File: src/rtl/alu_reservation_station_pkg.sv
// Shared definitions for the ALU reservation station and the ALU: opcode encoding,
// datapath widths, the CDB bundle, the RS entry layout and operand resolution.
package alu_reservation_station_pkg;

   localparam int DATA_WIDTH   = 32;
   localparam int TAG_WIDTH    = 4;
   localparam int OPCODE_WIDTH = 6;

   localparam logic [OPCODE_WIDTH-1:0] OP_LUI   = 6'd0;
   localparam logic [OPCODE_WIDTH-1:0] OP_AUIPC = 6'd1;
   localparam logic [OPCODE_WIDTH-1:0] OP_JAL   = 6'd2;
   localparam logic [OPCODE_WIDTH-1:0] OP_JALR  = 6'd3;
   localparam logic [OPCODE_WIDTH-1:0] OP_BEQ   = 6'd4;
   localparam logic [OPCODE_WIDTH-1:0] OP_BNE   = 6'd5;
   localparam logic [OPCODE_WIDTH-1:0] OP_BLT   = 6'd6;
   localparam logic [OPCODE_WIDTH-1:0] OP_BGE   = 6'd7;
   localparam logic [OPCODE_WIDTH-1:0] OP_BLTU  = 6'd8;
   localparam logic [OPCODE_WIDTH-1:0] OP_BGEU  = 6'd9;
   localparam logic [OPCODE_WIDTH-1:0] OP_LB    = 6'd10;
   localparam logic [OPCODE_WIDTH-1:0] OP_LH    = 6'd11;
   localparam logic [OPCODE_WIDTH-1:0] OP_LW    = 6'd12;
   localparam logic [OPCODE_WIDTH-1:0] OP_LBU   = 6'd13;
   localparam logic [OPCODE_WIDTH-1:0] OP_LHU   = 6'd14;
   localparam logic [OPCODE_WIDTH-1:0] OP_SB    = 6'd15;
   localparam logic [OPCODE_WIDTH-1:0] OP_SH    = 6'd16;
   localparam logic [OPCODE_WIDTH-1:0] OP_SW    = 6'd17;
   localparam logic [OPCODE_WIDTH-1:0] OP_ADDI  = 6'd18;
   localparam logic [OPCODE_WIDTH-1:0] OP_SLTI  = 6'd19;
   localparam logic [OPCODE_WIDTH-1:0] OP_SLTIU = 6'd20;
   localparam logic [OPCODE_WIDTH-1:0] OP_XORI  = 6'd21;
   localparam logic [OPCODE_WIDTH-1:0] OP_ORI   = 6'd22;
   localparam logic [OPCODE_WIDTH-1:0] OP_ANDI  = 6'd23;
   localparam logic [OPCODE_WIDTH-1:0] OP_SLLI  = 6'd24;
   localparam logic [OPCODE_WIDTH-1:0] OP_SRLI  = 6'd25;
   localparam logic [OPCODE_WIDTH-1:0] OP_SRAI  = 6'd26;
   localparam logic [OPCODE_WIDTH-1:0] OP_ADD   = 6'd27;
   localparam logic [OPCODE_WIDTH-1:0] OP_SUB   = 6'd28;
   localparam logic [OPCODE_WIDTH-1:0] OP_SLL   = 6'd29;
   localparam logic [OPCODE_WIDTH-1:0] OP_SLT   = 6'd30;
   localparam logic [OPCODE_WIDTH-1:0] OP_SLTU  = 6'd31;
   localparam logic [OPCODE_WIDTH-1:0] OP_XOR   = 6'd32;
   localparam logic [OPCODE_WIDTH-1:0] OP_SRL   = 6'd33;
   localparam logic [OPCODE_WIDTH-1:0] OP_SRA   = 6'd34;
   localparam logic [OPCODE_WIDTH-1:0] OP_OR    = 6'd35;
   localparam logic [OPCODE_WIDTH-1:0] OP_AND   = 6'd36;

   typedef struct packed {
      logic                  valid;
      logic [TAG_WIDTH-1:0]  tag;
      logic [DATA_WIDTH-1:0] data;
   } cdb_t;

   typedef struct packed {
      logic                    busy;
      logic [OPCODE_WIDTH-1:0] op;
      logic [DATA_WIDTH-1:0]   pc;
      logic [DATA_WIDTH-1:0]   imm;
      logic [DATA_WIDTH-1:0]   v1;
      logic [DATA_WIDTH-1:0]   v2;
      logic [TAG_WIDTH-1:0]    q1;
      logic [TAG_WIDTH-1:0]    q2;
      logic                    r1;
      logic                    r2;
      logic [TAG_WIDTH-1:0]    tag;
   } rs_entry_t;

   typedef struct packed {
      logic                  ready;
      logic [DATA_WIDTH-1:0] value;
   } operand_t;

   // An operand already ready keeps its value; otherwise either CDB carrying its tag fills it.
   function automatic operand_t resolve_operand(input logic rdy,
                                                input logic [DATA_WIDTH-1:0] v,
                                                input logic [TAG_WIDTH-1:0] q,
                                                input cdb_t alu,
                                                input cdb_t lsb);
      operand_t res;
      res = '{ready: rdy, value: v};
      if (!rdy && alu.valid && alu.tag == q) begin
         res = '{ready: 1'b1, value: alu.data};
      end else if (!rdy && lsb.valid && lsb.tag == q) begin
         res = '{ready: 1'b1, value: lsb.data};
      end
      return res;
   endfunction

endpackage

File: src/rtl/alu_reservation_station_priority_select.sv
// Lowest-index set-bit finder: returns the index of the first asserted request
// and whether any request was asserted at all.
module rs_priority_select #(
   parameter int N     = 8,
   parameter int IDX_W = $clog2(N)
) (
   input  logic [N-1:0]     i_req,
   output logic [IDX_W-1:0] o_idx,
   output logic             o_found
);

   // Scanning downward lets the lowest set index be the last (winning) write.
   always_comb begin
      o_idx   = '0;
      o_found = 1'b0;
      for (int i = N - 1; i >= 0; i--) begin
         if (i_req[i]) begin
            o_idx   = IDX_W'(i);
            o_found = 1'b1;
         end
      end
   end

endmodule

File: src/rtl/alu_reservation_station.sv
// Reservation station for integer/branch ops: buffers issued instructions, snoops
// both CDBs for missing operands and dispatches the lowest-index ready entry to the ALU.
module alu_reservation_station
   import alu_reservation_station_pkg::*;
#(
   parameter int RS_SIZE  = 8,
   parameter int TAG_W    = TAG_WIDTH,
   parameter int OPCODE_W = OPCODE_WIDTH,
   parameter int DATA_W   = DATA_WIDTH
) (
   input  logic                clk,
   input  logic                rst,
   input  logic                is_clear,
   input  logic                is_issue,
   input  logic [OPCODE_W-1:0] op_from_dec,
   input  logic [DATA_W-1:0]   pc_from_dec,
   input  logic [DATA_W-1:0]   imm_from_dec,
   input  logic [DATA_W-1:0]   v1_from_dec,
   input  logic [DATA_W-1:0]   v2_from_dec,
   input  logic [TAG_W-1:0]    q1_from_dec,
   input  logic [TAG_W-1:0]    q2_from_dec,
   input  logic                rdy1_from_dec,
   input  logic                rdy2_from_dec,
   input  logic [TAG_W-1:0]    tag_from_dec,
   input  logic                alu_cdb_valid,
   input  logic [TAG_W-1:0]    alu_cdb_tag,
   input  logic [DATA_W-1:0]   alu_cdb_data,
   input  logic                lsb_cdb_valid,
   input  logic [TAG_W-1:0]    lsb_cdb_tag,
   input  logic [DATA_W-1:0]   lsb_cdb_data,
   output logic                is_full_to_dec,
   output logic [OPCODE_W-1:0] op_to_alu,
   output logic [DATA_W-1:0]   v1_to_alu,
   output logic [DATA_W-1:0]   v2_to_alu,
   output logic [DATA_W-1:0]   imm_to_alu,
   output logic [DATA_W-1:0]   pc_to_alu,
   output logic [TAG_W-1:0]    tag_to_alu,
   output logic                is_empty_to_alu
);

   localparam int IDX_W = $clog2(RS_SIZE);

   rs_entry_t           r_entries [RS_SIZE];
   logic [OPCODE_W-1:0] r_op;
   logic [DATA_W-1:0]   r_v1, r_v2, r_imm, r_pc;
   logic [TAG_W-1:0]    r_tag;
   logic                r_empty;

   logic [RS_SIZE-1:0]  w_busy, w_free, w_ready;
   logic [IDX_W-1:0]    w_freeIdx, w_readyIdx;
   logic                w_freeFound, w_readyFound;
   cdb_t                w_aluCdb, w_lsbCdb;
   operand_t            w_issueOp1, w_issueOp2;
   operand_t            w_wake1 [RS_SIZE];
   operand_t            w_wake2 [RS_SIZE];

   assign w_aluCdb = '{valid: alu_cdb_valid, tag: alu_cdb_tag, data: alu_cdb_data};
   assign w_lsbCdb = '{valid: lsb_cdb_valid, tag: lsb_cdb_tag, data: lsb_cdb_data};

   // Occupancy, readiness and per-entry wakeup are all derived from registered state.
   always_comb begin
      for (int i = 0; i < RS_SIZE; i++) begin
         w_busy[i]  = r_entries[i].busy;
         w_ready[i] = r_entries[i].busy & r_entries[i].r1 & r_entries[i].r2;
         w_wake1[i] = resolve_operand(r_entries[i].r1, r_entries[i].v1, r_entries[i].q1,
                                      w_aluCdb, w_lsbCdb);
         w_wake2[i] = resolve_operand(r_entries[i].r2, r_entries[i].v2, r_entries[i].q2,
                                      w_aluCdb, w_lsbCdb);
      end
   end

   assign w_free         = ~w_busy;
   assign is_full_to_dec = &w_busy;
   assign w_issueOp1     = resolve_operand(rdy1_from_dec, v1_from_dec, q1_from_dec,
                                           w_aluCdb, w_lsbCdb);
   assign w_issueOp2     = resolve_operand(rdy2_from_dec, v2_from_dec, q2_from_dec,
                                           w_aluCdb, w_lsbCdb);

   rs_priority_select #(.N(RS_SIZE), .IDX_W(IDX_W)) u_freeSelect (
      .i_req  (w_free),
      .o_idx  (w_freeIdx),
      .o_found(w_freeFound)
   );

   rs_priority_select #(.N(RS_SIZE), .IDX_W(IDX_W)) u_readySelect (
      .i_req  (w_ready),
      .o_idx  (w_readyIdx),
      .o_found(w_readyFound)
   );

   // Free and dispatched entries are disjoint (non-busy vs busy), so issue, wakeup and
   // dispatch never write the same field of the same entry in one cycle.
   always_ff @(posedge clk) begin
      if (!rst) begin
         for (int i = 0; i < RS_SIZE; i++) r_entries[i].busy <= 1'b0;
         r_op    <= '0;
         r_v1    <= '0;
         r_v2    <= '0;
         r_imm   <= '0;
         r_pc    <= '0;
         r_tag   <= '0;
         r_empty <= 1'b1;
      end else if (is_clear) begin
         for (int i = 0; i < RS_SIZE; i++) r_entries[i].busy <= 1'b0;
         r_empty <= 1'b1;
      end else begin
         for (int i = 0; i < RS_SIZE; i++) begin
            if (r_entries[i].busy) begin
               r_entries[i].v1 <= w_wake1[i].value;
               r_entries[i].r1 <= w_wake1[i].ready;
               r_entries[i].v2 <= w_wake2[i].value;
               r_entries[i].r2 <= w_wake2[i].ready;
            end
         end
         if (w_readyFound) begin
            r_op    <= r_entries[w_readyIdx].op;
            r_v1    <= r_entries[w_readyIdx].v1;
            r_v2    <= r_entries[w_readyIdx].v2;
            r_imm   <= r_entries[w_readyIdx].imm;
            r_pc    <= r_entries[w_readyIdx].pc;
            r_tag   <= r_entries[w_readyIdx].tag;
            r_empty <= 1'b0;
            r_entries[w_readyIdx].busy <= 1'b0;
         end else begin
            r_empty <= 1'b1;
         end
         if (is_issue && w_freeFound) begin
            r_entries[w_freeIdx] <= '{busy: 1'b1, op: op_from_dec, pc: pc_from_dec,
                                      imm: imm_from_dec, v1: w_issueOp1.value,
                                      v2: w_issueOp2.value, q1: q1_from_dec,
                                      q2: q2_from_dec, r1: w_issueOp1.ready,
                                      r2: w_issueOp2.ready, tag: tag_from_dec};
         end
      end
   end

   assign op_to_alu       = r_op;
   assign v1_to_alu       = r_v1;
   assign v2_to_alu       = r_v2;
   assign imm_to_alu      = r_imm;
   assign pc_to_alu       = r_pc;
   assign tag_to_alu      = r_tag;
   assign is_empty_to_alu = r_empty;

endmodule

File: config.mk
export PLATFORM = ihp-sg13g2
export DESIGN_NAME = alu_reservation_station
export DESIGN_NICKNAME = d
export VERILOG_FILES = /design/src/rtl/alu_reservation_station_pkg.sv /design/src/rtl/alu_reservation_station_priority_select.sv /design/src/rtl/alu_reservation_station.sv
export SDC_FILE = /design/constraint.sdc
export NUM_CORES = 2
export LEC_CHECK = 0
export ABC_AREA = 1
export BUFFER_PORTS_ARGS = -buffer_cell sg13g2_buf_4
export CORE_MARGIN = 20
export CORE_UTILIZATION = 62
export CTS_CLUSTER_DIAMETER = 60
export CTS_CLUSTER_SIZE = 6
export DETAILED_ROUTE_END_ITERATION = 10
export GPL_ROUTABILITY_DRIVEN = 0
export PLACE_DENSITY_LB_ADDON = 0.25
export SLEW_MARGIN = 20
export SYNTH_ARGS = -nofsm -noshare
export SYNTH_HDL_FRONTEND = slang
export SYNTH_SLANG_ARGS = --single-unit
File: constraint.sdc
create_clock -name clk -period 2.1 [get_ports clk]
set_clock_uncertainty 0.15 [all_clocks]
set_input_delay 0.105 -clock clk [delete_from_list [all_inputs] [get_ports clk]]
set_output_delay 0.105 -clock clk [all_outputs]
set_load 0.02 [all_outputs]
==> out/metrics.csv <==
metric;value;unit
drive_gt1_share;10.9;%
antenna_found_initial;1;
tightest_slew;558;ps
powerDensity;425;nW/um2
clock.fmax;0.465;GHz
die_x;516;um
clock_latency;440;ps
antenna_cells;0;
taps;0;
fillerInstances;8918;
synth_area;140000;um2
synth_area_per_cell;14.3;um2
final_net_count;12900;
place_inst;12000;
status;finished, violations left;
crit_path_frequent_cell;nand2_1;
r2r_end;r_entries[7][42]$_DFFE_PP_;
final_cell_mix;2544 x nand2_1, 1331 x tiehi, 1327 x dfrbpq_1;
synth-xor-area-share;0.507;%
finalMaxSlewViolations;0;
core;225000;um2
slowest_delay;380;ps
hpwlAfterDp;303000;um
synth_comb_area_leader;simple AND/OR/NAND/NOR gates;
reg2regPathDepth;11;
seq_area_frac_synth;46.5;%
initial_core_util;62.5;%
end_kind;register;
min_to;r_entries[0][133]$_DFFE_PP_;
cts_htree_levels;6;
mostFrequentLayoutCell;nand2_1;
finalWirelength;415000;um
regToRegSetupSlack;10;ps
fin_area;177000;um2
arrival;2310;ps
hold_depth;4;
grt_max_degree;17;
p_leak;4410;nW
grt_pass1_wl;604000;um
grt_util_all_layers;19.4;%
clock-sinks;1331;
finalSetupViolations;18;
hold_violations;0;
pre_cts_slack;-571;ps
instances_no_fill;12700;
io_pins;366;
yosys_warnings;1;
portBuffers;365;
synthSimpleGateAreaFrac;28.1;%
drt_iter0_markers;8156;
cp_cell_sequence;dlygate4sd3_1, dlygate4sd3_1, buf_4, inv_2, nand2_1, nand3_1, nor4_1, nand2_1, buf_8, buf_1, buf_1, nand3_1, nand2_2, inv_2, nand2_1, nand2_1;
yosys.area.top_type_share;46.5;%
violations;fanout limit, setup timing;
synthCells;9789;
die_h;516;um
ir_drop;18.4;mV
setup_ws;-50.8;ps
detail-route-antenna-nets;0;
worstHoldStart;pc_from_dec[23];
synth_compound_area_share;13.9;%
grt_pass1_vias;77100;
maxSlewHeadroom;77.7;%
dieArea;266000;um2
seq_area;65200;um2
numCtsBuffers;307;
synth_top_cell_by_area;dfrbpq_1;
yosys-top-cells-area;dfrbpq_1 46%, nand2_1 13%, o21ai_1 7.4%;
vias;82500;
drt-pass1-iter-count;5;
drv_fanout;1;
postPlaceCellArea;156000;um2
yosysUniqueCellTypes;32;
synth_ff_type;dfrbpq_1;
via_per_inst;6.50;
power;0.0753;W
rows;125;
cts-root-buf;buf_16;
crit_required;2260;ps
clock_tree.buffer_depth;4;
critical_path_class;in -> reg;
hp-class;in -> reg;
rsz0062_at_grt;yes;
ys_ff_latch;1331;
drc;0;
cts_tree;built;
multi_input_area;59700;um2
fin_crit_sh;102;%
cpMaxStageDelayCell;dlygate4sd3_1;
muxShareOfSynthArea;0;%
crit_fanout;7;
drv_cap;0;
wire_per_inst;32.7;um
syn2layout_area_growth;26.3;%
clk_pin_slew;20;ps
fin_crit;2150;ps
gr-total-overflow;0;
worstSetupStartpointType;input port;
r2r-start;r_entries[7][7]$_DFFE_PP_;
==> area by class of cell <==
type	count	area share (%)
tie	1331	5.45
clock buffer	338	8.64
timing repair buffer	2217	13.9
inverter	462	1.51
sequential	1331	36.8
clock inverter	17	0.0573
multi-input combinational	6992	33.7
==> state kept, by name (all words and copies together), names as in the netlist <==
| signal | flops |
|---|---|
| r_entries | 1192 |
| imm_to_alu | 32 |
| pc_to_alu | 32 |
| v1_to_alu | 32 |
| v2_to_alu | 32 |
| op_to_alu | 6 |
| tag_to_alu | 4 |
| is_empty_to_alu | 1 |
==> worst max path at each step <==
stage	depth (start not counted)	to	slack, ps	from
after global routing	18	v2_to_alu[21]$_SDFFE_PN0P_	-40	r_entries[7][4]$_SDFFCE_PN1P_
after CTS	13	pc_to_alu[23]$_SDFFE_PN0P_	0.1	r_entries[3][4]$_SDFFCE_PN1P_
after floorplan	18	tag_to_alu[3]$_SDFFE_PN0P_	550	r_entries[6][148]$_SDFF_PP1_
final	16	r_entries[3][43]$_DFFE_PP_	-50	q2_from_dec[1]
after detailed placement	13	r_entries[1][103]$_DFFE_PP_	-570	rst
after global placement	11	r_entries[6][65]$_DFFE_PP_	-520	alu_cdb_tag[3]
==> metal layers <==
| metal | track usage, % | vias up | part of all wire (%) | routed length [um] |
|---|---|---|---|---|
| Metal1 | - | 38000 | - | - |
| Metal2 | 45.2 | 37700 | 43 | 180000 |
| Metal3 | 30.4 | 6486 | 43 | 178000 |
| Metal4 | 3.19 | 385 | 13 | 52000 |
| Metal5 | 0.510 | - | 1.3 | 5520 |
==> synthesized netlist by cell type, types with 4 or more instances <==
cell	instances
nand3_1	862
nor2_2	6
inv_4	13
nand2_2	39
buf_2	351
inv_1	404
buf_16	4
inv_2	45
nor2b_1	372
nor2b_2	15
o21ai_1	1141
nor2_1	607
nor4_1	13
buf_1	181
xnor2_1	35
nor3_1	14
xor2_1	14
a221oi_1	8
nand2_1	2544
a22oi_1	523
dfrbpq_1	1331
and2_1	4
nand2b_1	200
a21oi_1	365
buf_8	157
buf_4	310
nand4_1	221
nor3_2	5
==> critical path: cells and delay by family <==
family	cells	cell delay [ps]
buf+inv	8	1460
simple gates	8	740
==> what timing repair did <==
item / in CTS / in global routing
pin swaps: 2 / 14
setup buffers: 2 / 31
hold buffers: 297 / 2
setup endpoints to repair: 129 / 336
gates resized for setup: 16 / 149
hold endpoints to repair: 1184 / 2
==> cells by family (layout without fill, tap and decap cells) <==
logic type             count (synthesis)  after routing
flip-flops                          1331           1331
other                                  1           1331
AO/OA/AOI/OAI                       2038           2038
buffers and inverters               1465           3034
XOR/XNOR                              49             49
AND/OR/NAND/NOR                     4905           4905
==> stage by stage <==
step / setup TNS [ps] / util [%] / hold WS [ps]
floorplan: 0 / - / 54.4
global placement: -13580 / 69.5 / 123
detailed placement: -36150 / 69.5 / 129
CTS: 0 / 78.6 / 0.151
global route: -453 / 79.0 / 0.675
finish: -426 / 79.0 / 101
==> report_power, final <==
group | switching (W) | internal [W] | total [W]
sequential | 0.000626 | 0.0364 | 0.0370
combinational | 0.00296 | 0.00212 | 0.00508
clock | 0.00987 | 0.0234 | 0.0332
total | 0.0135 | 0.0619 | 0.0753
Power figures use the tool's default switching activity.
